<file path="src/rtl/parity_check_rx.sv">
// parity_check_rx: serial-to-parallel frame receiver with a parity check.
// Each frame is DATA_W payload bits, LSB first, followed by one parity bit.
// The assembled payload is presented with a valid/ready handshake.
// Optional feature: define PARITY_ERR_CNT_EN to add the saturating err_cnt port.
module parity_check_rx #(
    parameter int unsigned DATA_W     = 32,
    parameter int unsigned PARITY_ODD = 0
) (
    input  logic              clk,
    input  logic              rst,
    input  logic              ser_valid,
    input  logic              ser_data,
    input  logic              ser_start,
    output logic [DATA_W-1:0] out_data,
    output logic              out_perr,
    output logic              out_valid,
    input  logic              out_ready,
    output logic              overrun
`ifdef PARITY_ERR_CNT_EN
    ,
    output logic [15:0]       err_cnt
`endif
);

    localparam int unsigned IDX_W    = $clog2(DATA_W + 1);
    localparam logic [IDX_W-1:0] LAST_IDX = IDX_W'(DATA_W - 1);

    typedef enum logic [1:0] {
        IDLE   = 2'd0,
        SHIFT  = 2'd1,
        PARITY = 2'd2,
        HOLD   = 2'd3
    } state_e;

    // With a one-bit payload the frame start is also the last payload bit.
    localparam state_e FIRST_STATE = (DATA_W == 1) ? PARITY : SHIFT;

    state_e             state_q, state_d;
    logic [IDX_W-1:0]   idx_q, idx_d;
    logic [DATA_W-1:0]  data_q, data_d;
    logic               perr_q, perr_d;
    logic               valid_q, valid_d;
    logic               overrun_q, overrun_d;
`ifdef PARITY_ERR_CNT_EN
    logic [15:0]        err_cnt_q, err_cnt_d;
`endif

    logic start_c;
    logic xfer_c;

    assign start_c = ser_valid && ser_start;
    assign xfer_c  = valid_q && out_ready;

    // Next-state and datapath: frame assembly, parity evaluation, hold/handshake.
    always_comb begin
        state_d   = state_q;
        idx_d     = idx_q;
        data_d    = data_q;
        perr_d    = perr_q;
        valid_d   = valid_q;
        overrun_d = overrun_q;
`ifdef PARITY_ERR_CNT_EN
        err_cnt_d = err_cnt_q;
`endif
        unique case (state_q)
            IDLE: begin
                if (start_c) begin
                    data_d  = DATA_W'(ser_data);
                    idx_d   = IDX_W'(1);
                    state_d = FIRST_STATE;
                end
            end
            SHIFT: begin
                if (start_c) begin
                    // Restart: the frame in progress is silently discarded.
                    data_d  = DATA_W'(ser_data);
                    idx_d   = IDX_W'(1);
                    state_d = FIRST_STATE;
                end else if (ser_valid) begin
                    for (int unsigned i = 0; i < DATA_W; i++) begin
                        if (idx_q == IDX_W'(i)) begin
                            data_d[i] = ser_data;
                        end
                    end
                    idx_d = idx_q + IDX_W'(1);
                    if (idx_q == LAST_IDX) begin
                        state_d = PARITY;
                    end
                end
            end
            PARITY: begin
                if (start_c) begin
                    data_d  = DATA_W'(ser_data);
                    idx_d   = IDX_W'(1);
                    state_d = FIRST_STATE;
                end else if (ser_valid) begin
                    perr_d  = (^data_q) ^ ser_data ^ 1'(PARITY_ODD);
                    valid_d = 1'b1;
                    state_d = HOLD;
`ifdef PARITY_ERR_CNT_EN
                    if (perr_d && (err_cnt_q != 16'hFFFF)) begin
                        err_cnt_d = err_cnt_q + 16'd1;
                    end
`endif
                end
            end
            HOLD: begin
                if (xfer_c && start_c) begin
                    // Transfer and next frame start share one cycle (no bubble).
                    valid_d = 1'b0;
                    data_d  = DATA_W'(ser_data);
                    idx_d   = IDX_W'(1);
                    state_d = FIRST_STATE;
                end else begin
                    if (xfer_c) begin
                        valid_d = 1'b0;
                        idx_d   = '0;
                        state_d = IDLE;
                    end
                    if (ser_valid) begin
                        overrun_d = 1'b1;
                    end
                end
            end
            default: begin
                state_d = IDLE;
                idx_d   = '0;
                valid_d = 1'b0;
            end
        endcase
    end

    // State and output registers.
    always_ff @(posedge clk or posedge rst) begin
        if (rst) begin
            state_q   <= IDLE;
            idx_q     <= '0;
            data_q    <= '0;
            perr_q    <= 1'b0;
            valid_q   <= 1'b0;
            overrun_q <= 1'b0;
`ifdef PARITY_ERR_CNT_EN
            err_cnt_q <= '0;
`endif
        end else begin
            state_q   <= state_d;
            idx_q     <= idx_d;
            data_q    <= data_d;
            perr_q    <= perr_d;
            valid_q   <= valid_d;
            overrun_q <= overrun_d;
`ifdef PARITY_ERR_CNT_EN
            err_cnt_q <= err_cnt_d;
`endif
        end
    end

    assign out_data  = data_q;
    assign out_perr  = perr_q;
    assign out_valid = valid_q;
    assign overrun   = overrun_q;
`ifdef PARITY_ERR_CNT_EN
    assign err_cnt   = err_cnt_q;
`endif

endmodule

</file>
<file path="config.mk">
export PLATFORM = ihp-sg13g2
export DESIGN_NAME = parity_check_rx
export DESIGN_NICKNAME = d
export VERILOG_FILES = /design/src/rtl/parity_check_rx.sv
export SDC_FILE = /design/constraint.sdc
export NUM_CORES = 1
export LEC_CHECK = 0
export ABC_AREA = 1
export BUFFER_PORTS_ARGS = -buffer_cell sg13g2_buf_2
export CORE_ASPECT_RATIO = 1.2
export CORE_MARGIN = 35
export CORE_UTILIZATION = 58
export DETAILED_ROUTE_END_ITERATION = 8
export HOLD_SLACK_MARGIN = 0.08
export PLACE_DENSITY = 0.86
export SETUP_SLACK_MARGIN = 0.05
export SLEW_MARGIN = 10
export SYNTH_ARGS = -nofsm -noshare
export SYNTH_HDL_FRONTEND = slang
export SYNTH_SLANG_ARGS = --single-unit
</file>
<file path="constraint.sdc">
create_clock -name clk -period 1.2 [get_ports clk]
set_input_delay 0.06 -clock clk [delete_from_list [all_inputs] [get_ports clk]]
set_output_delay 0.06 -clock clk [all_outputs]
set_load 0.05 [all_outputs]
</file>
Yosys cells after proc, flatten, opt, wreduce, memory -nomap -nowiden
Index checks and enable logic that the tools add are counted.

Flip-flop bits (word level): 43. Word-level logic and storage cells: 217.

$add $sub $neg: 1. Reductions and logical operators: 45. Bitwise operators: 3. Equality and inequality tests: 74. Mux-type cells: 57.

Operators with widths (count): $reduce_and A4 Y1 (33); $mux W32 (4); $ne A3 B3 Y1 const B (35); $eq A6 B5 Y1 const B (16); $pmux W32 S3 (1); $eq A6 B4 Y1 const B (8); $mux W1 (36); $reduce_xor A32 Y1 (1); $mux W6 (5); $eq A6 B3 Y1 const B (4); $pmux W6 S3 (1); $mux W2 (8); $eq A6 B2 Y1 const B (2); $reduce_and A3 Y1 (3); $ne A2 B2 Y1 const B (4); $pmux W2 S4 (1); $add A6 B1 Y6 const B (1); $eq A6 B1 Y1 const B (1); $logic_not A6 Y1 (1); $reduce_and A5 Y1 (1); $eq A2 B2 Y1 const B (2); $logic_and A1 B1 Y1 (3); $eq A2 B1 Y1 const B (1); $logic_not A2 Y1 (1); other kinds (6) (7).

Longest topological paths before layout
Gate-level depths: netlist of run 1.

Word-level depth: 5. Mapped depth: 13. Gate-level depth less buffers: 13.

Worst setup path after synthesis of run 1
No wires, ideal clock.

Kind: register to register. Start: register data_q[20] (netlist: out_data[20]). End: register perr_q (netlist: out_perr). Setup time: 0.120 ns. Period minus slack after synthesis: 1.194 ns. Path buffers: 0. Setup slack: 0.006 ns. Data arrival time: 1.075 ns. Stages on the path, launching flop included: 11. Path through: dfrbpq_1 > xor2_1 > xor2_1 > nand2_1 > nand2_1 > xnor2_1 > nand2_1 > nand2_1 > nand2_1 > nand3_1 > nand2_1.

Cells in the longest elaborated chain, start to end: 2.

Ends and longest elaborated chain: start: declaration (RTL line 40) `logic [DATA_W-1:0] data_q, data_d;`; start signal: assignment (RTL line 148) `data_q <= data_d;`; $reduce_xor A32 Y1 (RTL line 97) `perr_d = (^data_q) ^ ser_data ^ 1'(PARITY_ODD);`; $xor A1 B1 Y1 (RTL line 97); end signal: assignment (RTL line 149) `perr_q <= perr_d;`; end: declaration (RTL line 41) `logic perr_q, perr_d;`.

No other way between the ends. A chain may end at the register's enable or synchronous reset.

Worst setup path after layout of run 1
Start: register data_q[17] (netlist: out_data[17]). End: register perr_q (netlist: out_perr).

The elaborated chain is that of the path after synthesis.

==> flow_metrics.py, run 1 <==
metrics = {
    "min_path": {
        "hp-class": "input port to register",
    },
    "sta": {
        "slew_headroom": 0.9112,
        "setup_violations": 0,
        "rsz0062_at_grt": "yes",
        "max_clock_freq_mhz": 863.8,
        "fin_crit_ns": 1.158,
        "fin_skew_ns": 0.01052,
        "finalHoldViolCount": 0,
        "maxSlewViolCount": 0,
        "tightest_slew_ns": 0.2227,
        "finalCritPeriodShare": 0.9647,
        "drv_fanout": 0,
    },
    "synthesis": {
        "synth_top_cell_by_area": "dfrbpq_1",
        "yosysMostFrequentCell": "nand2_1",
        "syn_avg_cell_area_um2": 14.31,
        "syn-cell-area_um2": 4794,
        "yosysSeqAreaShare": 0.4394,
        "ys.flop_type": "dfrbpq_1",
        "ys_ff_latch": 43,
        "netlist.area_leader.share": 0.4394,
        "syn-instance-count": 335,
        "synth_area_leaders": "dfrbpq_1, o21ai_1, nand2_1, nand2_2, xnor2_1",
        "synth_cell_types": 22,
        "syn_nets": 341,
        "synthTopCellsByCount": "nand2_1, o21ai_1, dfrbpq_1",
        "yosysWarnings": 1,
    },
    "power": {
        "power.share.clock": 0.087,
        "ir_drop_v": 0.01898,
        "p_sw_frac": 0.3947,
        "power_density_nw_per_um2": 1224,
        "seq_power_share": 0.384,
        "p_int_mw": 4.345,
        "p_total_mw": 7.178,
        "p_leak_nw": 169.1,
        "pwr-share-comb": 0.529,
        "switchingPower_mw": 2.833,
    },
    "setup_path": {
        "criticalPathCategory": "register to register",
        "worstSetupEndpoint": "out_perr",
        "r2r_start": "out_data[17]",
        "startpoint": "out_data[17]",
        "worstPathMaxFanout": 3,
        "r2r_cells": 10,
        "worstPathRequired_ns": 1.32,
        "cp.arrival_ns": 1.28,
        "reg2reg_slack_ns": 0.04,
        "worst_setup_path_end_kind": "register",
        "start_kind": "register",
        "r2r_end": "out_perr",
    },
    "place": {
        "portBuffers": 40,
        "dpl_cell_area_um2": 5336,
        "dp_hpwl_mm": 7.493,
        "gp_congestion": 0.5013,
        "dp.cells": 395,
    },
    "die": {
        "core-area_um2": 7802,
        "fp.dieH_um": 169.6,
        "nWellTaps": 0,
        "rows": 25,
        "die_x_um": 153.0,
        "io_pins": 41,
        "start_util": 0.6144,
        "dieArea_um2": 25950,
    },
    "detailed_routing": {
        "dr.pass1.iters": 4,
        "metal2_length_mm": 5.732,
        "drc": 0,
        "vias_per_cell": 5.797,
        "dr_wl_metal4_um": 389,
        "drtAntennaViolNets": 0,
        "drtIter0Drc": 133,
        "wl_metal3_mm": 3.644,
        "drt-total-wl_mm": 9.767,
        "vias": 2481,
        "wire_per_inst_um": 22.82,
    },
    "clock_network": {
        "htreeDepth": 3,
        "cts_root_buffer": "buf_4",
        "clock_latency_ns": 0.24,
        "clock-sinks": 43,
        "cts_tree": "done",
        "clockBufferDepth": 2,
        "tritoncts.num_buffers": 9,
        "clkTransAtPathRegs_ns": 0.05,
    },
    "layout": {
        "final_cells": 428,
        "final_layout_size_suffix_gt1_frac": 0.3248,
        "antennaDiodeCount": 0,
        "fillers": 331,
        "fin_nets": 430,
        "post-route-util": 0.7516,
        "design_area_um2": 5864,
        "area_growth_pct": 22.33,
    },
    "run": {
        "maxCapViolCount": 0,
    },
    "global_routing": {
        "antenna_found_initial": 0,
        "grt_pass1_vias": 2304,
        "overflow": 0,
        "grt_max_degree": 9,
        "grtUsageTotal": 0.04906,
        "grt_pass1_wl_mm": 14.57,
    },
    "outcome": {
        "outcome": "completed",
    },
}
[power groups by stage]
| stage | Clock (mW) | Combinational [mW] | Sequential, mW |
|---|---|---|---|
| finish | 0.628 | 3.80 | 2.75 |
| global route | 0.691 | 4.15 | 2.79 |
| CTS | 0.637 | 3.42 | 2.73 |
| detailed placement | 0 | 3.33 | 2.76 |
| global placement | 0 | 3.23 | 2.74 |
| floorplan | 0 | 2.06 | 3.21 |
[layout make-up]
cell class	instances	area, um2	area share
multi-input cells	252	2391	0.4078
flip-flops and latches	43	2141	0.3651
repair buffers	89	985.2	0.1680
inverters	29	181.4	0.03094
clock buffers	10	137.9	0.02351
clock inverters	5	27.22	0.004641
[flip-flops by register name (all words and copies together) (netlist names)]
name       cells
idx_q          6
out_data      32
out_perr       1
out_valid      1
overrun        1
state_q        2
[cells in the final DEF (no fill, tap or decap)]
master	count
o21ai_1	73
nand2_1	79
nand2_2	40
dfrbpq_1	24
nor2_1	8
a22oi_1	1
nand3b_1	1
nor2_2	1
xnor2_1	19
nand3_1	8
inv_2	4
buf_2	44
inv_1	27
a21oi_2	3
dfrbpq_2	19
dlygate4sd3_1	2
buf_1	28
buf_8	7
inv_4	3
buf_4	16
buf_16	2
or2_1	1
a21oi_1	6
nor2b_1	1
xor2_1	10
mux2_1	1
[worst max-delay path, cell delays in order (launching register included)]
cell      delay [ns]
dfrbpq_2        0.20
xnor2_1         0.15
xor2_1          0.16
nand2_1         0.09
nand2_1         0.07
xnor2_1         0.10
nand2_1         0.08
nand2_1         0.05
nand2_2         0.05
nand3_1         0.04
nand2_1         0.06
[worst min path at each step]
stage | cells past startpoint | from | slack [ns] | end
after detailed placement | 3 | ser_valid | 0.28 | overrun
after CTS | 3 | ser_start | 0.09 | state_q[0]
after floorplan | 2 | ser_valid | 0.18 | overrun
after global routing | 3 | ser_start | 0.09 | state_q[0]
final | 3 | ser_start | 0.09 | state_q[0]
after global placement | 2 | overrun | 0.28 | overrun
[what timing repair did]
item / 4_1_cts / 5_1_grt
setup buffers: 4 / 13
hold buffers: 2 / 0
hold endpoints to repair: 2 / 0
setup endpoints to repair: 10 / 36
resized for setup: 7 / 33
pin swaps: 7 / 16
[cells by family (layout without fill, tap and decap cells)]
family                 after synthesis  after routing  synth area share
AO/OA/AOI/OAI                       83             83            0.1586
AND/OR/NAND/NOR                    139            139            0.2411
flip-flops                          43             43            0.4394
XOR/XNOR                            29             29           0.08781
buffers and inverters               40            133           0.06927
multiplexers                         1              1          0.003785
[metal layers]
metal	up-vias	part of all wire	GRT usage
Metal1	1294	-	-
Metal2	1116	0.59	0.1372
Metal3	71	0.37	0.06678
Metal4	0	0.040	0
Metal5	-	0	0
[through the flow]
stage / setup slack (ns) / hold slack (ns) / TNS [ns]
6_report: 0.04232 / 0.09178 / 0
5_1_grt: -0.03858 / 0.08903 / -0.03951
2_1_floorplan: 0.05264 / 0.1759 / 0
3_3_place_gp: 0.06540 / 0.2787 / 0
4_1_cts: 0.05000 / 0.08991 / 0
3_5_place_dp: 0.02291 / 0.2769 / 0
Power figures use the tool's default switching activity.
==> run 2: changes to the inputs <==
- PLACE_DENSITY: 0.86 -> not set
- PLACE_DENSITY_LB_ADDON: not set -> 0.12
- clock period: 1.2 -> 1.3 ns (I/O delays scaled with it)
==> run 2 against run 1 <==
  * Via count decreased by 8.3%
  * Clock power decreased by 9.4%
  * Critical path depth increased by 1
  * Total power decreased by 13%
  * Critical path type is now input port to register
  * Critical endpoint is now out_data[22]
  * Largest cell class unchanged
  * Largest power group unchanged
==> flow_metrics.py, run 2 (same netlist as run 1, synthesis figures left out) <==
metrics = {
    "layout": {
        "final_cells": 410,
        "fin_nets": 413,
        "largest_reg_flops": 32,
        "regArea_um2": 2116,
        "area_growth_pct": 14.99,
        "final_common_cell": "nand2_1",
        "multi_input_area_um2": 2370,
        "fillers": 411,
        "layout.cells.most_common_list": "nand2_1, o21ai_1, buf_2, nand2_2, dfrbpq_1",
        "antennaDiodeCount": 0,
        "final_layout_size_suffix_gt1_frac": 0.2585,
    },
    "place": {
        "portBuffers": 40,
        "dp.cells": 393,
        "dp_hpwl_mm": 7.451,
        "gp_congestion": 0.5127,
        "dp_slack_ns": 0.09547,
    },
    "setup_path": {
        "cp_slowest_cell": "dlygate4sd3_1",
        "worstPathRequired_ns": 1.40,
        "criticalPathCategory": "input port to register",
        "start_kind": "input port",
        "worstPathMaxFanout": 8,
        "cp.arrival_ns": 1.29,
        "reg2reg_slack_ns": 0.13,
        "cp_slowest_stage_delay_ns": 0.36,
        "path_cells": "dlygate4sd3_1, buf_2, a21oi_1, nand2_2, inv_4, buf_2, buf_8, o21ai_1, nand2_2, nand2_1, o21ai_1",
        "worst_setup_path_end_kind": "register",
    },
    "power": {
        "ir_drop_v": 0.01179,
        "power_density_nw_per_um2": 1128,
        "p_leak_nw": 170.1,
        "p_total_mw": 6.218,
    },
    "clock_network": {
        "htreeDepth": 3,
        "clkTransAtPathRegs_ns": 0.05,
        "cts_tree": "done",
        "clock_latency_ns": 0.23,
        "postCtsSetupBuffers": 0,
        "clock-sinks": 43,
        "clockBufferDepth": 2,
        "cts_root_buffer": "buf_4",
        "tritoncts.num_buffers": 9,
    },
    "detailed_routing": {
        "drt-total-wl_mm": 9.203,
        "wl_metal3_mm": 3.684,
        "vias_per_cell": 5.549,
        "drc": 0,
        "metal2_length_mm": 5.365,
        "wire_per_inst_um": 22.45,
        "drtIter0Drc": 128,
        "drtAntennaViolNets": 0,
        "dr.pass1.iters": 4,
        "vias": 2275,
        "dr_wl_metal4_um": 153,
    },
    "global_routing": {
        "grt_pass1_vias": 2269,
        "overflow": 0,
        "use_metal3": 0.07358,
        "grt_max_degree": 9,
        "grtUsagemetal4": 0,
        "grtUsageTotal": 0.04775,
        "grt_pass1_wl_mm": 14.11,
        "grt_use_metal2": 0.1226,
        "antenna_found_initial": 0,
        "top_usage_layer": "Metal2",
    },
    "sta": {
        "rsz0062_at_grt": "no",
        "max_clock_freq_mhz": 841.5,
        "worst_slack_ns": 0.1116,
        "fin_crit_ns": 1.188,
        "tightest_slew_ns": 0.2493,
        "drv_fanout": 0,
        "setup_violations": 0,
        "fin_skew_ns": 0.004982,
        "slew_headroom": 0.9006,
        "fin_tns_setup_ns": 0,
        "finalHoldViolCount": 0,
        "finalCritPeriodShare": 0.9142,
        "maxSlewViolCount": 0,
    },
    "outcome": {
        "outcome": "completed",
    },
    "die": {
        "io_pins": 41,
        "rows": 25,
        "fp.dieH_um": 169.6,
        "nWellTaps": 0,
        "die_x_um": 153.0,
        "core-area_um2": 7802,
        "dieArea_um2": 25950,
        "start_util": 0.6144,
    },
    "min_path": {
        "hp-class": "input port to register",
    },
    "run": {
        "maxCapViolCount": 0,
    },
}
## run 2: cell count changes in the layout (fill, tap and decap cells not counted), moves of 3 or more
cell | before | now
buf_1 | 28 | 20
dfrbpq_2 | 19 | 5
dfrbpq_1 | 24 | 38
inv_1 | 27 | 30
buf_4 | 16 | 9
buf_8 | 7 | 4
## run 2: final cells by class
type,count,area share
multi-input combinational,252,0.4299
timing repair buffer,72,0.1264
inverter,29,0.03127
clock inverter,5,0.004937
sequential,43,0.3838
clock buffer,9,0.02370
## run 2: power by group
group,switching [mW],internal (mW)
sequential,0.206,2.31
combinational,2.01,1.12
clock,0.303,0.266
total,2.52,3.70
## run 2: critical path, delay by kind of cell
kind	cells	cell delay [ns]
AND/OR/NAND/NOR	3	0.24
buffers and inverters	5	0.75
AO/OA/AOI/OAI	3	0.23
## run 2: worst paths after layout
kind | startpoint | end | cells after the start
min | ser_start | state_q[0] | 3
min in group asynchronous | rst | out_data[4] | 2
max | ser_valid | out_data[22] | 11
min reg2reg | idx_q[5] | idx_q[5] | 2
max in group asynchronous | rst | out_data[20] | 4
max reg2reg | state_q[0] | out_data[22] | 10
## run 2: repair_timing
item                       CTS  global route
setup endpoints to repair    0            32
resized for setup            0            11
hold endpoints to repair     2             0
hold buffers                 3             0
## run 2: routing by layer
metal   vias to the layer above  part of all wire
Metal1                     1252                 -
Metal2                      994              0.58
Metal3                       29              0.40
Metal4                        0             0.017
Metal5                        -                 0
## run 2: stage by stage
stage               hold WS, ns  cell area [um2]    util
floorplan                0.1809             4794       -
global placement         0.2711             5276  0.6763
detailed placement       0.2742             5276  0.6763
CTS                      0.1027             5483  0.7028
global route             0.1378             5512  0.7065
finish                   0.1296             5512  0.7065
==> run 3: changes to the inputs <==
- CORE_UTILIZATION: 58 -> 59
- CTS_BUF_LIST: not set -> sg13g2_buf_8
==> run 3 against run 2 <==
  * Via count is 1.2% higher
  * Final area is 1.6% higher
  * Register-to-register slack hardly changed
  * Clock-buffer cell count stayed put
  * Critical path type is now register to register
  * Largest cell class unchanged
  * Largest power group unchanged
==> flow_metrics.py, run 3 (same netlist as run 1, synthesis figures left out) <==
metrics = {
    "sta": {
        "max_clock_freq_mhz": 850.8,
        "rsz0062_at_grt": "no",
        "fin_crit_ns": 1.175,
        "tightest_slew_ns": 0.2183,
        "drv_fanout": 0,
        "hold_ws_ns": 0.1200,
        "setup_violations": 0,
        "finalHoldViolCount": 0,
        "maxSlewViolCount": 0,
        "slew_headroom": 0.9129,
        "fin_tns_setup_ns": 0,
        "fin_skew_ns": 0.004500,
        "finalCritPeriodShare": 0.9041,
    },
    "setup_path": {
        "cp.arrival_ns": 1.20,
        "startpoint": "state_q[0]",
        "cp_slowest_cell": "dfrbpq_2",
        "r2r_cells": 8,
        "worstPathMaxFanout": 8,
        "worst_setup_path_end_kind": "register",
        "path_cells": "inv_2, o21ai_1, o21ai_1, a21oi_2, buf_8, buf_1, nand2_2, o21ai_1",
        "start_kind": "register",
        "r2r_end": "out_data[29]",
        "worstSetupEndpoint": "out_data[29]",
        "cp_slowest_stage_delay_ns": 0.20,
        "worstPathRequired_ns": 1.32,
        "criticalPathCategory": "register to register",
        "r2r_start": "state_q[0]",
        "reg2reg_slack_ns": 0.12,
        "crit_top_cell": "o21ai_1",
    },
    "layout": {
        "final_layout_size_suffix_gt1_frac": 0.2614,
        "fillers": 376,
        "largest_reg_flops": 32,
        "area_growth_pct": 16.88,
        "antennaDiodeCount": 0,
        "fin_nets": 420,
        "final_common_cell": "nand2_1",
        "layout.cells.most_common_list": "nand2_1, o21ai_1, buf_2, nand2_2, dfrbpq_1",
        "post-route-util": 0.7223,
    },
    "run": {
        "maxCapViolCount": 0,
    },
    "global_routing": {
        "grt_pass1_vias": 2300,
        "grt_max_degree": 9,
        "grt_pass1_wl_mm": 14.47,
        "overflow": 0,
        "grtUsageTotal": 0.04812,
        "antenna_found_initial": 0,
    },
    "detailed_routing": {
        "dr.pass1.iters": 4,
        "drtIter0Drc": 177,
        "vias": 2303,
        "drc": 0,
        "wire_per_inst_um": 22.10,
        "drtAntennaViolNets": 0,
        "vias_per_cell": 5.523,
        "drt-total-wl_mm": 9.216,
    },
    "clock_network": {
        "clock_latency_ns": 0.17,
        "clockBufferDepth": 2,
        "clkTransAtPathRegs_ns": 0.03,
        "postCtsHoldBufs": 0,
        "tritoncts.num_buffers": 9,
        "clock-sinks": 43,
        "htreeDepth": 3,
        "cts_tree": "done",
        "cts_root_buffer": "buf_8",
    },
    "die": {
        "start_util": 0.6180,
        "rows": 25,
        "dieArea_um2": 25700,
        "fp.dieH_um": 168.7,
        "die_x_um": 152.3,
        "io_pins": 41,
        "nWellTaps": 0,
        "core-area_um2": 7757,
    },
    "place": {
        "dp_hpwl_mm": 7.465,
        "portBuffers": 40,
        "gp_congestion": 0.4955,
    },
    "min_path": {
        "hp-class": "input port to register",
        "min-delay-start": "ser_data",
    },
    "outcome": {
        "outcome": "completed",
    },
    "power": {
        "ir_drop_v": 0.02395,
        "p_leak_nw": 168.6,
        "power_density_nw_per_um2": 1163,
        "p_total_mw": 6.515,
    },
}
[run 3: cell types whose count changed in the layout (fill, tap and decap cells not counted), sizes merged]
cell	before	now
buf	78	88
dlygate4sd3	3	0
[run 3: timing repair]
action                     CTS  global route
setup endpoints to repair    0            29
setup buffers                0             7
gates resized for setup      0            15
[run 3: stage by stage]
stage	std cells	setup slack (ns)	instance area, um2
after global placement	396	0.1479	5269
after global routing	417	0.04891	5603
after floorplan	335	0.1057	4794
after detailed placement	396	0.1131	5269
after CTS	410	0.09608	5509
final	417	0.1247	5603
[run 3: area by class of cell]
cell class / count / area [um2] / share of cell area
multi-input combinational: 252 / 2377 / 0.4242
sequential: 43 / 2119 / 0.3782
timing repair buffer: 79 / 694.9 / 0.1240
clock buffer: 9 / 212.3 / 0.03789
inverter: 29 / 172.4 / 0.03076
clock inverter: 5 / 27.22 / 0.004858
[run 3: worst min-delay path by stage]
stage / end / slack (ns) / depth (start not counted)
2_1_floorplan: overrun / 0.18 / 2
3_3_place_gp: overrun / 0.27 / 2
3_5_place_dp: overrun / 0.28 / 2
4_1_cts: out_data[0] / 0.11 / 2
5_1_grt: out_data[0] / 0.12 / 2
6_report: out_data[0] / 0.12 / 2
[run 3: where the power goes]
part           internal (mW)  total, mW  switching, mW
registers               2.32       2.53          0.209
logic                   1.11       3.13           2.02
clock network          0.520      0.857          0.337
total                   3.95       6.52           2.57
[run 3: metal layers]
metal	routed length [um]	global-route usage
Metal5	2	0
Metal4	146	0
Metal3	3708	0.07129
Metal2	5359	0.1275
[run 3: critical path: cells and delay by family (launching register included)]
family	cells	cell delay, ns
compound gates	4	0.52
flops	1	0.20
buf+inv	3	0.24
simple gates	1	0.07
